[src/rtl/uart_rx_packet_ctrl_if.sv]
// Receiver-side and buffer-side signal bundle for the packet loader.
// master: the packet controller. slave: the receiver/buffer/host environment.
interface uart_rx_packet_ctrl_if #(
  parameter int DATA_WIDTH = 8,
  parameter int WORD_BYTES = 2,
  parameter int ADDR_WIDTH = 10
);
  // host control
  logic                             enable;
  logic [ADDR_WIDTH-1:0]            base_addr;
  // byte receiver
  logic [DATA_WIDTH-1:0]            rx_data;
  logic                             rx_done;
  logic                             rx_en;
  // on-chip buffer write port
  logic                             mem_we;
  logic [ADDR_WIDTH-1:0]            mem_addr;
  logic [DATA_WIDTH*WORD_BYTES-1:0] mem_wdata;
  // packet status
  logic                             busy;
  logic                             pkt_ok;
  logic                             pkt_err;
  logic [7:0]                       words_written;

  modport master (
    input  enable, base_addr, rx_data, rx_done,
    output rx_en, mem_we, mem_addr, mem_wdata, busy, pkt_ok, pkt_err, words_written
  );

  modport slave (
    output enable, base_addr, rx_data, rx_done,
    input  rx_en, mem_we, mem_addr, mem_wdata, busy, pkt_ok, pkt_err, words_written
  );
endinterface

[src/rtl/uart_rx_packet_ctrl.sv]
// Packet loader: parses SYNC / LEN / payload / checksum frames from a byte
// receiver, packs payload bytes little-endian into buffer words and reports
// the outcome of each packet with one-cycle status pulses.
module uart_rx_packet_ctrl #(
  parameter int                    DATA_WIDTH     = 8,
  parameter int                    WORD_BYTES     = 2,   // 1..4
  parameter int                    ADDR_WIDTH     = 10,
  parameter logic [DATA_WIDTH-1:0] SYNC_BYTE      = 8'hA5,
  parameter int                    TIMEOUT_CYCLES = 1000000  // must be >= 2
) (
  input  logic                  CLK100MHZ,
  input  logic                  reset,
  uart_rx_packet_ctrl_if.master bus
);

  typedef enum logic [2:0] {
    ST_IDLE,
    ST_LEN,
    ST_PAYLOAD,
    ST_CSUM,
    ST_DONE
  } state_t;

  localparam int WORD_WIDTH = DATA_WIDTH * WORD_BYTES;
  localparam int TO_WIDTH   = $clog2(TIMEOUT_CYCLES + 1);
  // The counter reads 0 in the cycle after a byte, so expiring at T-2 puts the
  // error pulse exactly TIMEOUT_CYCLES cycles after the last received byte.
  localparam logic [TO_WIDTH-1:0] TO_EXPIRE = TO_WIDTH'(TIMEOUT_CYCLES - 2);
  localparam logic [1:0]          LAST_LANE = 2'(WORD_BYTES - 1);

  state_t                                 state_reg, state_next;
  logic [ADDR_WIDTH-1:0]                  base_reg, base_next;
  logic [7:0]                             len_reg, len_next;
  logic [DATA_WIDTH-1:0]                  csum_reg, csum_next;
  logic [1:0]                             byte_idx_reg, byte_idx_next;
  logic [7:0]                             word_idx_reg, word_idx_next;
  logic [TO_WIDTH-1:0]                    timeout_cnt_reg, timeout_cnt_next;
  logic [WORD_BYTES-1:0][DATA_WIDTH-1:0]  lanes_reg, lanes_next;
  logic [WORD_BYTES-1:0][DATA_WIDTH-1:0]  lanes_upd;

  logic                                   rx_en_reg, rx_en_next;
  logic                                   mem_we_reg, mem_we_next;
  logic [ADDR_WIDTH-1:0]                  mem_addr_reg, mem_addr_next;
  logic [WORD_WIDTH-1:0]                  mem_wdata_reg, mem_wdata_next;
  logic                                   busy_reg, busy_next;
  logic                                   pkt_ok_reg, pkt_ok_next;
  logic                                   pkt_err_reg, pkt_err_next;
  logic [7:0]                             words_written_reg, words_written_next;

  logic                                   in_packet;
  logic                                   timeout_hit;
  logic                                   abort_pkt;

  // Word being assembled with the incoming byte dropped into lane byte_idx.
  generate
    for (genvar gi = 0; gi < WORD_BYTES; gi++) begin : g_lane
      assign lanes_upd[gi] = (byte_idx_reg == 2'(gi)) ? bus.rx_data : lanes_reg[gi];
    end
  endgenerate

  assign in_packet   = (state_reg == ST_LEN) || (state_reg == ST_PAYLOAD) ||
                       (state_reg == ST_CSUM);
  assign timeout_hit = (timeout_cnt_reg == TO_EXPIRE);
  // A byte arriving on the expiry cycle wins over the timeout.
  assign abort_pkt   = in_packet && (!bus.enable || (!bus.rx_done && timeout_hit));

  // Next-state and datapath decisions for the frame parser.
  always_comb begin
    state_next         = state_reg;
    base_next          = base_reg;
    len_next           = len_reg;
    csum_next          = csum_reg;
    byte_idx_next      = byte_idx_reg;
    word_idx_next      = word_idx_reg;
    lanes_next         = lanes_reg;
    timeout_cnt_next   = '0;
    rx_en_next         = bus.enable;
    mem_we_next        = 1'b0;
    mem_addr_next      = mem_addr_reg;
    mem_wdata_next     = mem_wdata_reg;
    busy_next          = busy_reg;
    pkt_ok_next        = 1'b0;
    pkt_err_next       = 1'b0;
    words_written_next = words_written_reg;

    if (in_packet && !bus.rx_done) begin
      timeout_cnt_next = timeout_cnt_reg + 1'b1;
    end

    if (abort_pkt) begin
      state_next   = ST_DONE;
      pkt_err_next = 1'b1;
    end else begin
      case (state_reg)
        ST_IDLE: begin
          if (bus.rx_done && (bus.rx_data == SYNC_BYTE)) begin
            state_next         = ST_LEN;
            base_next          = bus.base_addr;
            csum_next          = '0;
            byte_idx_next      = '0;
            word_idx_next      = '0;
            words_written_next = '0;
            busy_next          = 1'b1;
          end
        end

        ST_LEN: begin
          if (bus.rx_done) begin
            len_next = 8'(bus.rx_data);
            if (bus.rx_data == '0) begin
              state_next   = ST_DONE;
              pkt_err_next = 1'b1;
            end else begin
              state_next = ST_PAYLOAD;
            end
          end
        end

        ST_PAYLOAD: begin
          if (bus.rx_done) begin
            lanes_next = lanes_upd;
            csum_next  = csum_reg + bus.rx_data;
            if (byte_idx_reg == LAST_LANE) begin
              mem_we_next        = 1'b1;
              mem_addr_next      = base_reg + ADDR_WIDTH'(word_idx_reg);
              mem_wdata_next     = lanes_upd;
              byte_idx_next      = '0;
              word_idx_next      = word_idx_reg + 8'd1;
              words_written_next = words_written_reg + 8'd1;
              if (word_idx_reg == (len_reg - 8'd1)) begin
                state_next = ST_CSUM;
              end
            end else begin
              byte_idx_next = byte_idx_reg + 2'd1;
            end
          end
        end

        ST_CSUM: begin
          if (bus.rx_done) begin
            state_next = ST_DONE;
            if (bus.rx_data == csum_reg) begin
              pkt_ok_next = 1'b1;
            end else begin
              pkt_err_next = 1'b1;
            end
          end
        end

        ST_DONE: begin
          // Status pulse is on the outputs this cycle; bytes are ignored.
          state_next = ST_IDLE;
          busy_next  = 1'b0;
        end

        default: begin
          state_next = ST_IDLE;
          busy_next  = 1'b0;
        end
      endcase
    end
  end

  // State and output registers; reset abandons any packet in flight silently.
  always_ff @(posedge CLK100MHZ) begin
    if (reset) begin
      state_reg         <= ST_IDLE;
      base_reg          <= '0;
      len_reg           <= '0;
      csum_reg          <= '0;
      byte_idx_reg      <= '0;
      word_idx_reg      <= '0;
      timeout_cnt_reg   <= '0;
      lanes_reg         <= '0;
      rx_en_reg         <= 1'b0;
      mem_we_reg        <= 1'b0;
      mem_addr_reg      <= '0;
      mem_wdata_reg     <= '0;
      busy_reg          <= 1'b0;
      pkt_ok_reg        <= 1'b0;
      pkt_err_reg       <= 1'b0;
      words_written_reg <= '0;
    end else begin
      state_reg         <= state_next;
      base_reg          <= base_next;
      len_reg           <= len_next;
      csum_reg          <= csum_next;
      byte_idx_reg      <= byte_idx_next;
      word_idx_reg      <= word_idx_next;
      timeout_cnt_reg   <= timeout_cnt_next;
      lanes_reg         <= lanes_next;
      rx_en_reg         <= rx_en_next;
      mem_we_reg        <= mem_we_next;
      mem_addr_reg      <= mem_addr_next;
      mem_wdata_reg     <= mem_wdata_next;
      busy_reg          <= busy_next;
      pkt_ok_reg        <= pkt_ok_next;
      pkt_err_reg       <= pkt_err_next;
      words_written_reg <= words_written_next;
    end
  end

  assign bus.rx_en         = rx_en_reg;
  assign bus.mem_we        = mem_we_reg;
  assign bus.mem_addr      = mem_addr_reg;
  assign bus.mem_wdata     = mem_wdata_reg;
  assign bus.busy          = busy_reg;
  assign bus.pkt_ok        = pkt_ok_reg;
  assign bus.pkt_err       = pkt_err_reg;
  assign bus.words_written = words_written_reg;

endmodule
[src/flat_wrapper.sv]
// flat-port wrapper written by rule: the top's interface ports become plain ports
module uart_rx_packet_ctrl_flat 
#(
  parameter int                    DATA_WIDTH     = 8,
  parameter int                    WORD_BYTES     = 2,          
  parameter int                    ADDR_WIDTH     = 10,
  parameter logic [DATA_WIDTH-1:0] SYNC_BYTE      = 8'hA5,
  parameter int                    TIMEOUT_CYCLES = 1000000                 
)
  (CLK100MHZ, reset, bus_enable, bus_base_addr, bus_rx_data, bus_rx_done, bus_rx_en, bus_mem_we, bus_mem_addr, bus_mem_wdata, bus_busy, bus_pkt_ok, bus_pkt_err, bus_words_written);
  uart_rx_packet_ctrl_if #(.DATA_WIDTH(DATA_WIDTH), .WORD_BYTES(WORD_BYTES), .ADDR_WIDTH(ADDR_WIDTH)) bus_i ();
  input  logic CLK100MHZ;
  input  logic reset;
  input wire logic [$bits(bus_i.enable)-1:0] bus_enable;
  input wire logic [$bits(bus_i.base_addr)-1:0] bus_base_addr;
  input wire logic [$bits(bus_i.rx_data)-1:0] bus_rx_data;
  input wire logic [$bits(bus_i.rx_done)-1:0] bus_rx_done;
  output wire logic [$bits(bus_i.rx_en)-1:0] bus_rx_en;
  output wire logic [$bits(bus_i.mem_we)-1:0] bus_mem_we;
  output wire logic [$bits(bus_i.mem_addr)-1:0] bus_mem_addr;
  output wire logic [$bits(bus_i.mem_wdata)-1:0] bus_mem_wdata;
  output wire logic [$bits(bus_i.busy)-1:0] bus_busy;
  output wire logic [$bits(bus_i.pkt_ok)-1:0] bus_pkt_ok;
  output wire logic [$bits(bus_i.pkt_err)-1:0] bus_pkt_err;
  output wire logic [$bits(bus_i.words_written)-1:0] bus_words_written;
  assign bus_i.enable = bus_enable;
  assign bus_i.base_addr = bus_base_addr;
  assign bus_i.rx_data = bus_rx_data;
  assign bus_i.rx_done = bus_rx_done;
  assign bus_rx_en = bus_i.rx_en;
  assign bus_mem_we = bus_i.mem_we;
  assign bus_mem_addr = bus_i.mem_addr;
  assign bus_mem_wdata = bus_i.mem_wdata;
  assign bus_busy = bus_i.busy;
  assign bus_pkt_ok = bus_i.pkt_ok;
  assign bus_pkt_err = bus_i.pkt_err;
  assign bus_words_written = bus_i.words_written;
  uart_rx_packet_ctrl #(.DATA_WIDTH(DATA_WIDTH), .WORD_BYTES(WORD_BYTES), .ADDR_WIDTH(ADDR_WIDTH), .SYNC_BYTE(SYNC_BYTE), .TIMEOUT_CYCLES(TIMEOUT_CYCLES)) u_core (.CLK100MHZ(CLK100MHZ), .reset(reset), .bus(bus_i));
endmodule
[config.mk]
export PLATFORM = asap7
export DESIGN_NAME = uart_rx_packet_ctrl_flat
export DESIGN_NICKNAME = d
export VERILOG_FILES = /design/src/rtl/uart_rx_packet_ctrl_if.sv /design/src/rtl/uart_rx_packet_ctrl.sv /design/src/flat_wrapper.sv
export SDC_FILE = /design/constraint.sdc
export NUM_CORES = 1
export LEC_CHECK = 0
export BUFFER_PORTS_ARGS = -buffer_cell BUFx2_ASAP7_75t_R
export CAP_MARGIN = 20
export CORE_MARGIN = 1
export CORE_UTILIZATION = 40
export CORNER = WC
export CTS_BUF_LIST = BUFx8_ASAP7_75t_R
export CTS_CLUSTER_SIZE = 30
export DETAILED_ROUTE_END_ITERATION = 10
export PLACE_DENSITY = 0.57
export SYNTH_ARGS = -nofsm -noshare
export SYNTH_HDL_FRONTEND = slang
export SYNTH_SLANG_ARGS = --single-unit
[constraint.sdc]
# times in ps, capacitances in fF
create_clock -name CLK100MHZ -period 864 [get_ports CLK100MHZ]
set_clock_uncertainty 20 [all_clocks]
set_input_delay 172.8 -clock CLK100MHZ [delete_from_list [all_inputs] [get_ports CLK100MHZ]]
set_output_delay 172.8 -clock CLK100MHZ [all_outputs]
set_load 1 [all_outputs]
=== After elaboration in Yosys (flattened, before gate mapping) ===
Cells that the tools add are included.
Widths: inputs -> output; s select.

* Logic and storage cells: 112
* Output and inout bits: 39
* Input port bits: 22
* Register bits: 114

* Equality and inequality tests: 20
* $add $sub $neg: 7
* Bitwise logic cells: 6
* Reductions and logical operators: 27
* Muxes and demuxes: 34

{| class="wikitable"
|+ Operator list
! cell !! count
|-
| $mux 8 || 8
|-
| $pmux 8 s2 || 3
|-
| $mux 3 || 8
|-
| $add 20x1->20 const B || 1
|-
| $eq 20x20->1 const B || 1
|-
| $add 8x1->8 const B || 2
|-
| $eq 8x8->1 || 2
|-
| $ne 3x2->1 const B || 4
|-
| $pmux 3 s4 || 1
|-
| $reduce_and 3->1 || 4
|-
| $reduce_and 6->1 || 2
|-
| $add 10x8->10 || 1
|-
| $add 8x8->8 || 1
|-
| $eq 8x8->1 const B || 1
|-
| $logic_not 8->1 || 1
|-
| $mux 1 || 8
|-
| $ne 2x2->1 const B || 4
|-
| $reduce_and 4->1 || 2
|-
| $reduce_or 4->1 || 2
|-
| $sub 8x1->8 const B || 1
|-
| $eq 3x2->1 const B || 2
|-
| $mux 2 || 3
|-
| $ne 3x1->1 const B || 2
|-
| $not 1->1 || 6
|-
| 15 further kinds || 24
|}

=== Logic depth before layout (Yosys ltp) ===
Gate-level depths: netlist of run 1.

* Depth after elaboration: 7
* Mapped depth: 13
* Depth with buffers taken out: 12

=== Least setup slack after synthesis of run 1 ===
No wires, ideal clock.

* Kind: in2reg
* Start: input port bus_rx_data[0]
* End: register u_core.csum_reg[6]
* Required time: 816.4 ps
* Arrival time: 689.1 ps
* Setup slack: 127.3 ps
* Buffers on the path: 2
* Stages: 13
* Setup time: 27.6 ps
* Path through: BUFx2 -> AND2x2 -> MAJx2 -> MAJx2 -> FAx1 -> INVx1 -> FAx1 -> FAx1 -> XOR2x2 -> OR3x1 -> NAND3x1 -> AO32x1 -> BUFx2

* Cells in the longest elaborated chain, start to end: 4
* Elaborated cells on any way between the ends: 7

{| class="wikitable"
|+ RTL lines
! what !! line !! text
|-
| from (decl) || flat_wrapper.sv:16 || <nowiki>input wire logic [$bits(bus_i.rx_data)-1:0] bus_rx_data;</nowiki>
|-
| parallel branches: the longest is 4 deep, another holds $add 8x8->8 || - ||
|-
| to (signal assigned) || uart_rx_packet_ctrl.sv:187 || <nowiki>csum_reg <= csum_next;</nowiki>
|-
| to (decl) || uart_rx_packet_ctrl.sv:34 || <nowiki>logic [DATA_WIDTH-1:0] csum_reg, csum_next;</nowiki>
|}

Parallel ways; which one is timed is not known. The select of a mux whose other input is x is not followed.
A chain may end at the register's enable or synchronous reset.

=== Worst setup path after layout of run 1 ===
* Start: input port bus_rx_data[0]
* End: register u_core.csum_reg[7]

Same word-level chain as after synthesis.

==> metrics.md, run 1 <==
| Metric | Value |
|---|---|
| Most area-consuming cells after synthesis | `DFFHQNx1, OA211x2, INVx1, BUFx2, AO21x1` |
| RSZ-0062 raised after global routing | `false` |
| Crit share post-route | `0.781` |
| Status | `complete, no violations` |
| Req. time, crit path | `917 ps` |
| Row count | `54` |
| Vias in the first global route | `5387` |
| Area delta synth->final | `3.17%` |
| Register cell area after layout | `30.9 um^2` |
| Fmax | `1480 MHz` |
| Fin Setup TNS | `0 ps` |
| Number of flip-flops in the largest register | `20` |
| Largest net degree at the start of global routing | `53` |
| Via density | `7.29` |
| Die Width | `16.8 um` |
| Minimum clock period | `675 ps` |
| #FFs+latches synth | `106` |
| Final Cell Area | `90.6 um^2` |
| Drt pass-1 iters | `4` |
| CTS Hold Buffers Added | `0` |
| ANT nets after route | `0` |
| Multi-input gate area | `44.8 um^2` |
| Cell variety after synth | `38` |
| Clk pin slew, worst setup/hold paths | `31 ps` |
| Core Area | `215 um^2` |
| # diodes | `0` |
| Post-CTS setup buffer count | `0` |
| Pwr per Cell Area | `3310 nW/um^2` |
| Worst slack at placement | `106 ps` |
| Peak supply drop | `1.27 mV` |
| Clock sink count | `106` |
| I/O Buffers | `60` |
| Critical Path AT | `728 ps` |
| Mapped Cells | `707` |
| CTS tree | `done` |
| First-pass GRT wire length | `2.68 mm` |
| Critical path startpoint category | `input pin` |
| CP Capture Type | `flop` |
| Final Worst Setup Slack | `189 ps` |
| DP HPWL | `1.20 mm` |
| Area leader, netlist | `DFFHQNx1` |
| Slew HR | `0.240` |
| Clock root buffer | `BUFx8` |
| CP cell instances | `BUFx2, AND2x2, MAJx2, MAJx2, FAx1, INVx1, FAx1, MAJx2, MAJx2, XNOR2x2, AO221x1, AO33x2` |
| Register area share after synthesis | `0.352` |
| Count leader, synth | `DFFHQNx1` |
| Synth top area share | `0.352` |
| Grt ovf | `0` |
| Critical path's largest stage delay | `63 ps` |
| H-tree depth | `3` |
| Synth Area per Inst | `0.124 um^2` |
| DR iter-0 viols | `126` |
| Synthesized area | `87.8 um^2` |
| Num CTS Buffers | `9` |
| Max clock buf depth | `2` |
| Post-layout nets | `718` |
| Vias | `5850` |
| Residual DRC count | `0` |
| Maxcap violations | `0` |
| Async SR Flop Fraction | `0` |
| Crit path top cell by count | `MAJx2` |
| Routability cong. | `0.530` |
| Total Die Area | `283 um^2` |
| Wire per inst | `2.11 um` |
| Util after Layout | `0.421` |
| PostCTS Resize Cnt | `0` |
| Cell Area, Placed | `88.1 um^2` |
| Final Max Slew Viols | `0` |
| Ports | `61` |
| Setup violators final | `0` |
| Main synth FF type | `DFFHQNx1` |
| Synth cell count leaders | `DFFHQNx1, INVx1, BUFx2, OA211x2, AO21x1` |
| FILL cells | `1074` |
| Syn_nets | `736` |
| GR Util All Layers | `0.0728` |
| Clk Latency, worst-skew pair | `81 ps` |
| Crit Path Max Fanout | `9` |
| Worst hold path class | `reg2reg` |
| YS warnings | `1` |
| Starting Density | `0.408` |
| Die Y | `16.8 um` |
| Drt total wl | `1.70 mm` |
| Tightest Pin Transition | `243 ps` |
| Leakage power | `1190 nW` |
| Critical-path top delay cell | `AO33x2` |
| Fin. Hold Viols | `0` |
| Share of post-route cells with drive strength above 1 | `0.330` |
| Kind of critical path | `in2reg` |
through the flow:
stage	total power, W	std cells	hold WS [ps]
after floorplan	0.000227	707	60.4
after CTS	0.000301	802	64.6
after global routing	0.000310	802	70.8
final	0.000300	802	65.5
after detailed placement	0.000230	786	64.2
after global placement	0.000229	786	64.3
report_power, final:
group | internal [W] | total [W] | switching (W)
Clock | 0.0000314 | 0.0000740 | 0.0000425
Sequential | 0.000126 | 0.000133 | 0.00000718
Combinational | 0.0000397 | 0.0000927 | 0.0000521
Total | 0.000197 | 0.000300 | 0.000102
cell usage in the layout, fill, tap and decap left out, types with 12 or more instances in the layout:
cell | Yosys | routed
OR3x1 | 45 | 45
NAND2x1 | 31 | 31
OA211x2 | 51 | 51
XNOR2x2 | 23 | 23
AND3x1 | 35 | 35
AO21x1 | 46 | 45
OR5x1 | 12 | 12
DFFHQNx1 | 106 | 106
NOR2x1 | 22 | 22
INVx1 | 101 | 100
XOR2x2 | 12 | 12
AND2x2 | 17 | 17
OA21x2 | 14 | 14
OR4x1 | 14 | 14
BUFx2 | 56 | 64
final timing paths:
path / endpoint / from / slack [ps] / cells after the start
setup / recovery: u_core.csum_reg[7] / bus_rx_data[0] / 189 / 12
hold / removal: u_core.bus.words_written[4] / u_core.bus.words_written[4] / 65 / 1
setup reg to reg: u_core.bus.mem_addr[9] / u_core.word_idx_reg[1] / 206 / 11
hold reg to reg: u_core.bus.words_written[4] / u_core.bus.words_written[4] / 65 / 1
area by class of cell:
type / count / area share
Clock buffer: 9 / 0.0174
Clock inverter: 7 / 0.00950
Inverter: 101 / 0.0489
Multi-Input combinational cell: 405 / 0.495
Sequential cell: 106 / 0.341
Tap cell: 108 / 0.0348
Timing Repair Buffer: 66 / 0.0534
critical path: cells and delay by family:
family | cells | cell delay (ps)
AO/OA/AOI/OAI | 2 | 106
XOR/XNOR | 1 | 57
adder cells (fa/ha/maj) | 6 | 268
buffers and inverters | 2 | 72
AND/OR/NAND/NOR | 1 | 49
cell families after synthesis:
family | count (synthesis) | share of synthesized area
AND/OR/NAND/NOR | 201 | 0.215
adder cells (fa/ha/maj) | 15 | 0.0282
XOR/XNOR | 35 | 0.0639
flip-flops | 106 | 0.352
buffers and inverters | 196 | 0.138
AO/OA/AOI/OAI | 154 | 0.203
metal layers:
| layer | up-vias | share of wire | wire (um) | GRT usage |
|---|---|---|---|---|
| M1 | 2296 | - | - | - |
| M2 | 3226 | 0.44 | 753 | 0.181 |
| M3 | 284 | 0.45 | 759 | 0.132 |
| M4 | 44 | 0.077 | 131 | 0.0193 |
| M5 | 0 | 0.031 | 52 | 0.0243 |
| M6 | 0 | 0 | 0 | 0 |
| M7 | - | 0 | 0 | 0 |
Power figures use the tool's default switching activity.
==> run 2, diff against run 1 <==
Settings changed: ABC_AREA set to 1, PLACE_DENSITY 0.57 to 0.59.
Clock period 864 ps to 580 ps, I/O delays scaled along.
==> metrics.md, run 2 <==
| Metric | Value |
|---|---|
| Synth cell count leaders | `INVx1, DFFHQNx1, NOR2x1, NAND2x1, AOI21x1` |
| Setup violators final | `0` |
| Peak supply drop | `1.62 mV` |
| Net Sw Power | `0.000143 W` |
| Commonest non-fill, non-tap cell in the layout | `INVx1` |
| Flop pwr share | `0.460` |
| Final Power | `0.000423 W` |
| #FFs+latches synth | `106` |
| Async SR Flop Fraction | `0` |
| Critical-path top delay cell | `DFFHQNx1` |
| Fin. Hold Viols | `0` |
| Area delta synth->final | `8.18%` |
| Mapped Cells | `762` |
| Fmax | `1850 MHz` |
| First-pass GRT wire length | `2.76 mm` |
| R2R depth | `9` |
| Synth Area per Inst | `0.123 um^2` |
| Number of flip-flops in the largest register | `20` |
| Area leader, netlist | `DFFHQNx1` |
| Drt pass-1 iters | `3` |
| Synthesized area | `94.0 um^2` |
| CTS tree | `done` |
| Slew HR | `0.305` |
| Post-CTS setup buffer count | `0` |
| Worst slack at placement | `-12.4 ps` |
| Pwr per Cell Area | `4170 nW/um^2` |
| Levels on crit path | `9` |
| Critical Path AT | `577 ps` |
| Residual DRC count | `0` |
| H-tree depth | `3` |
| Via density | `6.48` |
| Clock sink count | `106` |
| Net Sw Frac | `0.337` |
| Crit share post-route | `0.930` |
| Worst hold path class | `in2reg` |
| Critical path's largest stage delay | `119 ps` |
| Vias | `6029` |
| R2R Path Start | `u_core.state_reg[0]` |
| Synth top area share | `0.329` |
| CP Buf/Inv Count | `3` |
| CP cell instances | `NAND2x2, NOR2x1, BUFx5, AND2x2, INVx1, NAND2x1, BUFx3, AO21x1, NOR2x1` |
| Commonest cells after routing, fill and taps aside | `INVx1, DFFHQNx1, NOR2x1` |
| CP top delay family | `simple AND/OR/NAND/NOR gates` |
| YS warnings | `1` |
| Kind of critical path | `reg2reg` |
| Routability cong. | `0.544` |
| Num CTS Buffers | `9` |
| Maxcap violations | `0` |
| # diodes | `0` |
| Vias in the first global route | `5915` |
| FILL cells | `1209` |
| Share of post-route cells with drive strength above 1 | `0.274` |
| Most area-consuming cells after synthesis | `DFFHQNx1, NOR2x1, NAND2x1, AOI21x1, OAI21x1` |
| CP endpoint | `u_core.bus.words_written[0]` |
| Minimum clock period | `539 ps` |
| GR Util All Layers | `0.0698` |
| Critical Path Start | `u_core.state_reg[0]` |
| Drt total wl | `1.68 mm` |
| Critical path startpoint category | `flop` |
| I/O Buffers | `60` |
| Final Worst Setup Slack | `40.9 ps` |
| Total Die Area | `300 um^2` |
| Die Y | `17.3 um` |
| Syn_nets | `791` |
| DP HPWL | `1.28 mm` |
| Register-to-register setup slack | `41 ps` |
| Grt ovf | `0` |
| PostCTS Resize Cnt | `0` |
| Clk pwr share | `0.242` |
| Die Width | `17.3 um` |
| CTS Hold Buffers Added | `0` |
| Util after Layout | `0.440` |
| Clk pin slew, worst setup/hold paths | `28 ps` |
| Min-delay src | `bus_base_addr[4]` |
| Row count | `56` |
| Leakage power | `1290 nW` |
| Ports | `61` |
| Largest net degree at the start of global routing | `35` |
| Status | `complete, no violations` |
| Post-layout nets | `845` |
| Req. time, crit path | `618 ps` |
| Core Area | `231 um^2` |
| Starting Density | `0.407` |
| DR iter-0 viols | `117` |
| Clock root buffer | `BUFx8` |
| Count leader, synth | `INVx1` |
| Cell variety after synth | `36` |
| Clk Latency, worst-skew pair | `80 ps` |
| Crit path top cell by count | `NOR2x1` |
| Main synth FF type | `DFFHQNx1` |
| CP Capture Type | `flop` |
| Worst reg2reg path endpoint | `u_core.bus.words_written[0]` |
| Hold_ws | `52.2 ps` |
| Wire per inst | `1.80 um` |
| Register area share after synthesis | `0.329` |
| Max clock buf depth | `2` |
| Final Max Slew Viols | `0` |
| RSZ-0062 raised after global routing | `false` |
| Comb power frac | `0.297` |
| Int Power | `0.000279 W` |
| Crit Path Max Fanout | `29` |
| ANT nets after route | `0` |
| Tightest Pin Transition | `222 ps` |
run 2: cell count changes after synthesis, sizes merged, moves of 39 or more:
cell,previous run,this run
BUF,95,41
AOI21,8,48
OA211,51,6
NOR2,22,87
OAI21,6,45
NAND2,31,73
run 2: layer usage:
layer / wire (um) / vias up / track usage
M5: 43 / 0 / 0.0189
M4: 83 / 49 / 0.0147
M6: 0 / 0 / 0
M7: 0 / - / 0
M1: - / 2507 / -
M2: 695 / 3276 / 0.160
M3: 852 / 197 / 0.146
run 2: how the worst min path moves through the flow:
stage	end	slack, ps	cells after the start
floorplan	u_core.timeout_cnt_reg[11]	68	1
global placement	u_core.timeout_cnt_reg[11]	72	1
detailed placement	u_core.timeout_cnt_reg[11]	74	1
CTS	u_core.base_reg[4]	50	2
global route	u_core.base_reg[3]	49	2
finish	u_core.base_reg[4]	52	2
run 2: cells by family after synthesis:
family | Yosys count | share of synthesized area
and+or+nand+nor | 282 | 0.292
AOI/OAI and AO/OA | 179 | 0.209
buffers and inverters | 152 | 0.0950
DFF | 106 | 0.329
xor gates and xnor gates | 32 | 0.0546
adders and majority gates | 11 | 0.0208
run 2: area by class of cell:
type,instances,area [um^2],share of cell area
Multi-Input combinational cell,504,54.1,0.532
Sequential cell,106,30.9,0.304
Timing Repair Buffer,84,6.40,0.0630
Inverter,111,4.96,0.0488
Tap cell,112,3.27,0.0321
Clock buffer,9,1.57,0.0155
Clock inverter,5,0.408,0.00402
run 2: power groups by stage:
stage	sequential, W	combinational (W)	clock, W
floorplan	0.000201	0.000114	0
global placement	0.000201	0.000125	0
detailed placement	0.000201	0.000127	0
CTS	0.000195	0.000127	0.000105
global route	0.000195	0.000133	0.000109
finish	0.000195	0.000126	0.000103
run 2: through the flow:
stage / setup TNS, ps / cell area, um^2 / instances
after CTS: 0 / 102 / 931
after floorplan: 0 / 94.0 / 762
after detailed placement: -12.4 / 99.7 / 917
after global routing: 0 / 102 / 931
after global placement: 0 / 99.7 / 917
final: 0 / 102 / 931
==> run 3, diff against run 2 <==
Settings changed: ABC_AREA 1 to unset, MAX_ROUTING_LAYER set to M5.
==> metrics.md, run 3 (synthesized netlist as in run 1, its figures left out) <==
| Metric | Value |
|---|---|
| Status | `finished, violations left` |
| Failing checks | `negative setup slack` |
| ANT nets after route | `0` |
| Core Area | `215 um^2` |
| Clk pin slew, worst setup/hold paths | `30 ps` |
| Ports | `61` |
| Crit share post-route | `1.03` |
| Total Die Area | `283 um^2` |
| Clock root buffer | `BUFx8` |
| Flop pwr share | `0.434` |
| Critical path's largest stage delay | `84 ps` |
| Final Worst Setup Slack | `-19.9 ps` |
| Post-layout nets | `779` |
| Num CTS Buffers | `9` |
| Register-to-register setup slack | `-20 ps` |
| Minimum clock period | `600 ps` |
| Worst Hold End | `u_core.bus.rx_en` |
| Wire length on M2 | `784 um` |
| Net Sw Frac | `0.335` |
| CP top delay family | `adder cells` |
| Clk pwr share | `0.235` |
| Max clock buf depth | `2` |
| Vias in the first global route | `5511` |
| RSZ-0062 raised after global routing | `true` |
| Leakage power | `1310 nW` |
| H-tree depth | `3` |
| Share of post-route cells with drive strength above 1 | `0.381` |
| Hold_ws | `53.5 ps` |
| Crit Path Max Fanout | `2` |
| Worst reg2reg path endpoint | `u_core.csum_reg[6]` |
| Int Power | `0.000300 W` |
| Largest net degree at the start of global routing | `53` |
| Number of flip-flops in the largest register | `20` |
| FILL cells | `1075` |
| Crit path top cell by count | `FAx1` |
| Routability cong. | `0.592` |
| Routed wl M4 | `112 um` |
| Multi-input gate area | `44.9 um^2` |
| CP Capture Type | `flop` |
| Die Width | `16.8 um` |
| Req. time, crit path | `619 ps` |
| Slew HR | `0.333` |
| Vias | `6007` |
| R2R Path Start | `u_core.csum_reg[0]` |
| Critical Path AT | `639 ps` |
| Grt ovf | `0` |
| Drt total wl | `1.74 mm` |
| CP cell instances | `INVx1, AND2x4, MAJx2, MAJx2, FAx1, INVx1, FAx1, BUFx3, FAx1, XOR2x2, OR3x1, NAND3x1, AO32x1` |
| Clock sink count | `106` |
| Comb power frac | `0.331` |
| Pwr per Cell Area | `4740 nW/um^2` |
| Via density | `6.96` |
| Critical-path top delay cell | `DFFHQNx1` |
| Fmax | `1670 MHz` |
| M3 Wirelength | `794 um` |
| Starting Density | `0.408` |
| Min-delay src | `bus_enable` |
| Register cell area after layout | `30.9 um^2` |
| Setup violators final | `5` |
| Final Max Slew Viols | `0` |
| I/O Buffers | `60` |
| Commonest cells after routing, fill and taps aside | `BUFx2, DFFHQNx1, INVx1` |
| CP Buf/Inv Count | `3` |
| Maxcap violations | `0` |
| Util after Layout | `0.444` |
| Hold depth | `2` |
| DR iter-0 viols | `150` |
| # diodes | `0` |
| Wire per inst | `2.01 um` |
| Area delta synth->final | `8.80%` |
| Row count | `54` |
| Net Sw Power | `0.000152 W` |
| First-pass GRT wire length | `2.75 mm` |
| Clk Latency, worst-skew pair | `80 ps` |
| GR Util All Layers | `0.0973` |
| Critical path startpoint category | `flop` |
| Die Y | `16.8 um` |
| R2R depth | `13` |
| Worst hold path class | `in2reg` |
| Drt pass-1 iters | `4` |
| Kind of critical path | `reg2reg` |
| Residual DRC count | `0` |
| Peak supply drop | `1.83 mV` |
| Tightest Pin Transition | `213 ps` |
| DP HPWL | `1.29 mm` |
| CTS tree | `done` |
| Commonest non-fill, non-tap cell in the layout | `BUFx2` |
| Fin. Hold Viols | `0` |
run 3: cell type report:
type	count	area share
Sequential cell	106	0.324
Multi-Input combinational cell	405	0.470
Clock inverter	7	0.00794
Timing Repair Buffer	127	0.103
Tap cell	108	0.0330
Inverter	101	0.0464
Clock buffer	9	0.0165
run 3: worst max-delay path by stage:
stage                             startpoint                  to  slack (ps)  cells past startpoint
after CTS                 u_core.csum_reg[0]  u_core.csum_reg[6]         -29                     13
after floorplan               bus_rx_data[0]  u_core.csum_reg[7]         -65                     12
after detailed placement      bus_rx_data[0]  u_core.csum_reg[6]         -80                     13
final                     u_core.csum_reg[0]  u_core.csum_reg[6]         -20                     13
after global placement        bus_rx_data[0]  u_core.csum_reg[6]         -73                     13
after global routing      u_core.csum_reg[0]  u_core.csum_reg[6]         -41                     13
run 3: layer usage:
metal / up-vias / global-route usage / part of all wire
M7: - / - / 0
M4: 36 / 0.0174 / 0.065
M3: 254 / 0.136 / 0.46
M1: 2418 / - / -
M6: 0 / - / 0
M5: 0 / 0.0207 / 0.025
M2: 3299 / 0.192 / 0.45
run 3: timing repair:
item / in CTS / in global routing
resized for setup: 2 / 0
hold buffers: 0 / 0
cloned: 0 / 0
hold endpoints to repair: 0 / 0
pin swaps: 10 / 10
setup buffers: 0 / 2
endpoints found under the setup margin: 5 / 5
run 3: metrics by stage:
stage	setup WS (ps)	instances	instance area (um^2)	setup TNS (ps)	power [W]
after CTS	-29.3	861	95.4	-83.1	0.000454
after detailed placement	-79.7	845	93.0	-258	0.000352
after floorplan	-65.4	707	88.1	-242	0.000339
after global routing	-40.6	863	95.5	-142	0.000467
after global placement	-73.2	845	93.0	-203	0.000350
final	-19.9	863	95.5	-70.9	0.000453
run 3: power by group through the flow:
stage / combinational, W / clock (W) / sequential (W)
2_1_floorplan: 0.000137 / 0 / 0.000201
3_3_place_gp: 0.000147 / 0 / 0.000203
3_5_place_dp: 0.000149 / 0 / 0.000203
4_1_cts: 0.000149 / 0.000108 / 0.000197
5_1_grt: 0.000157 / 0.000112 / 0.000198
6_report: 0.000150 / 0.000106 / 0.000197
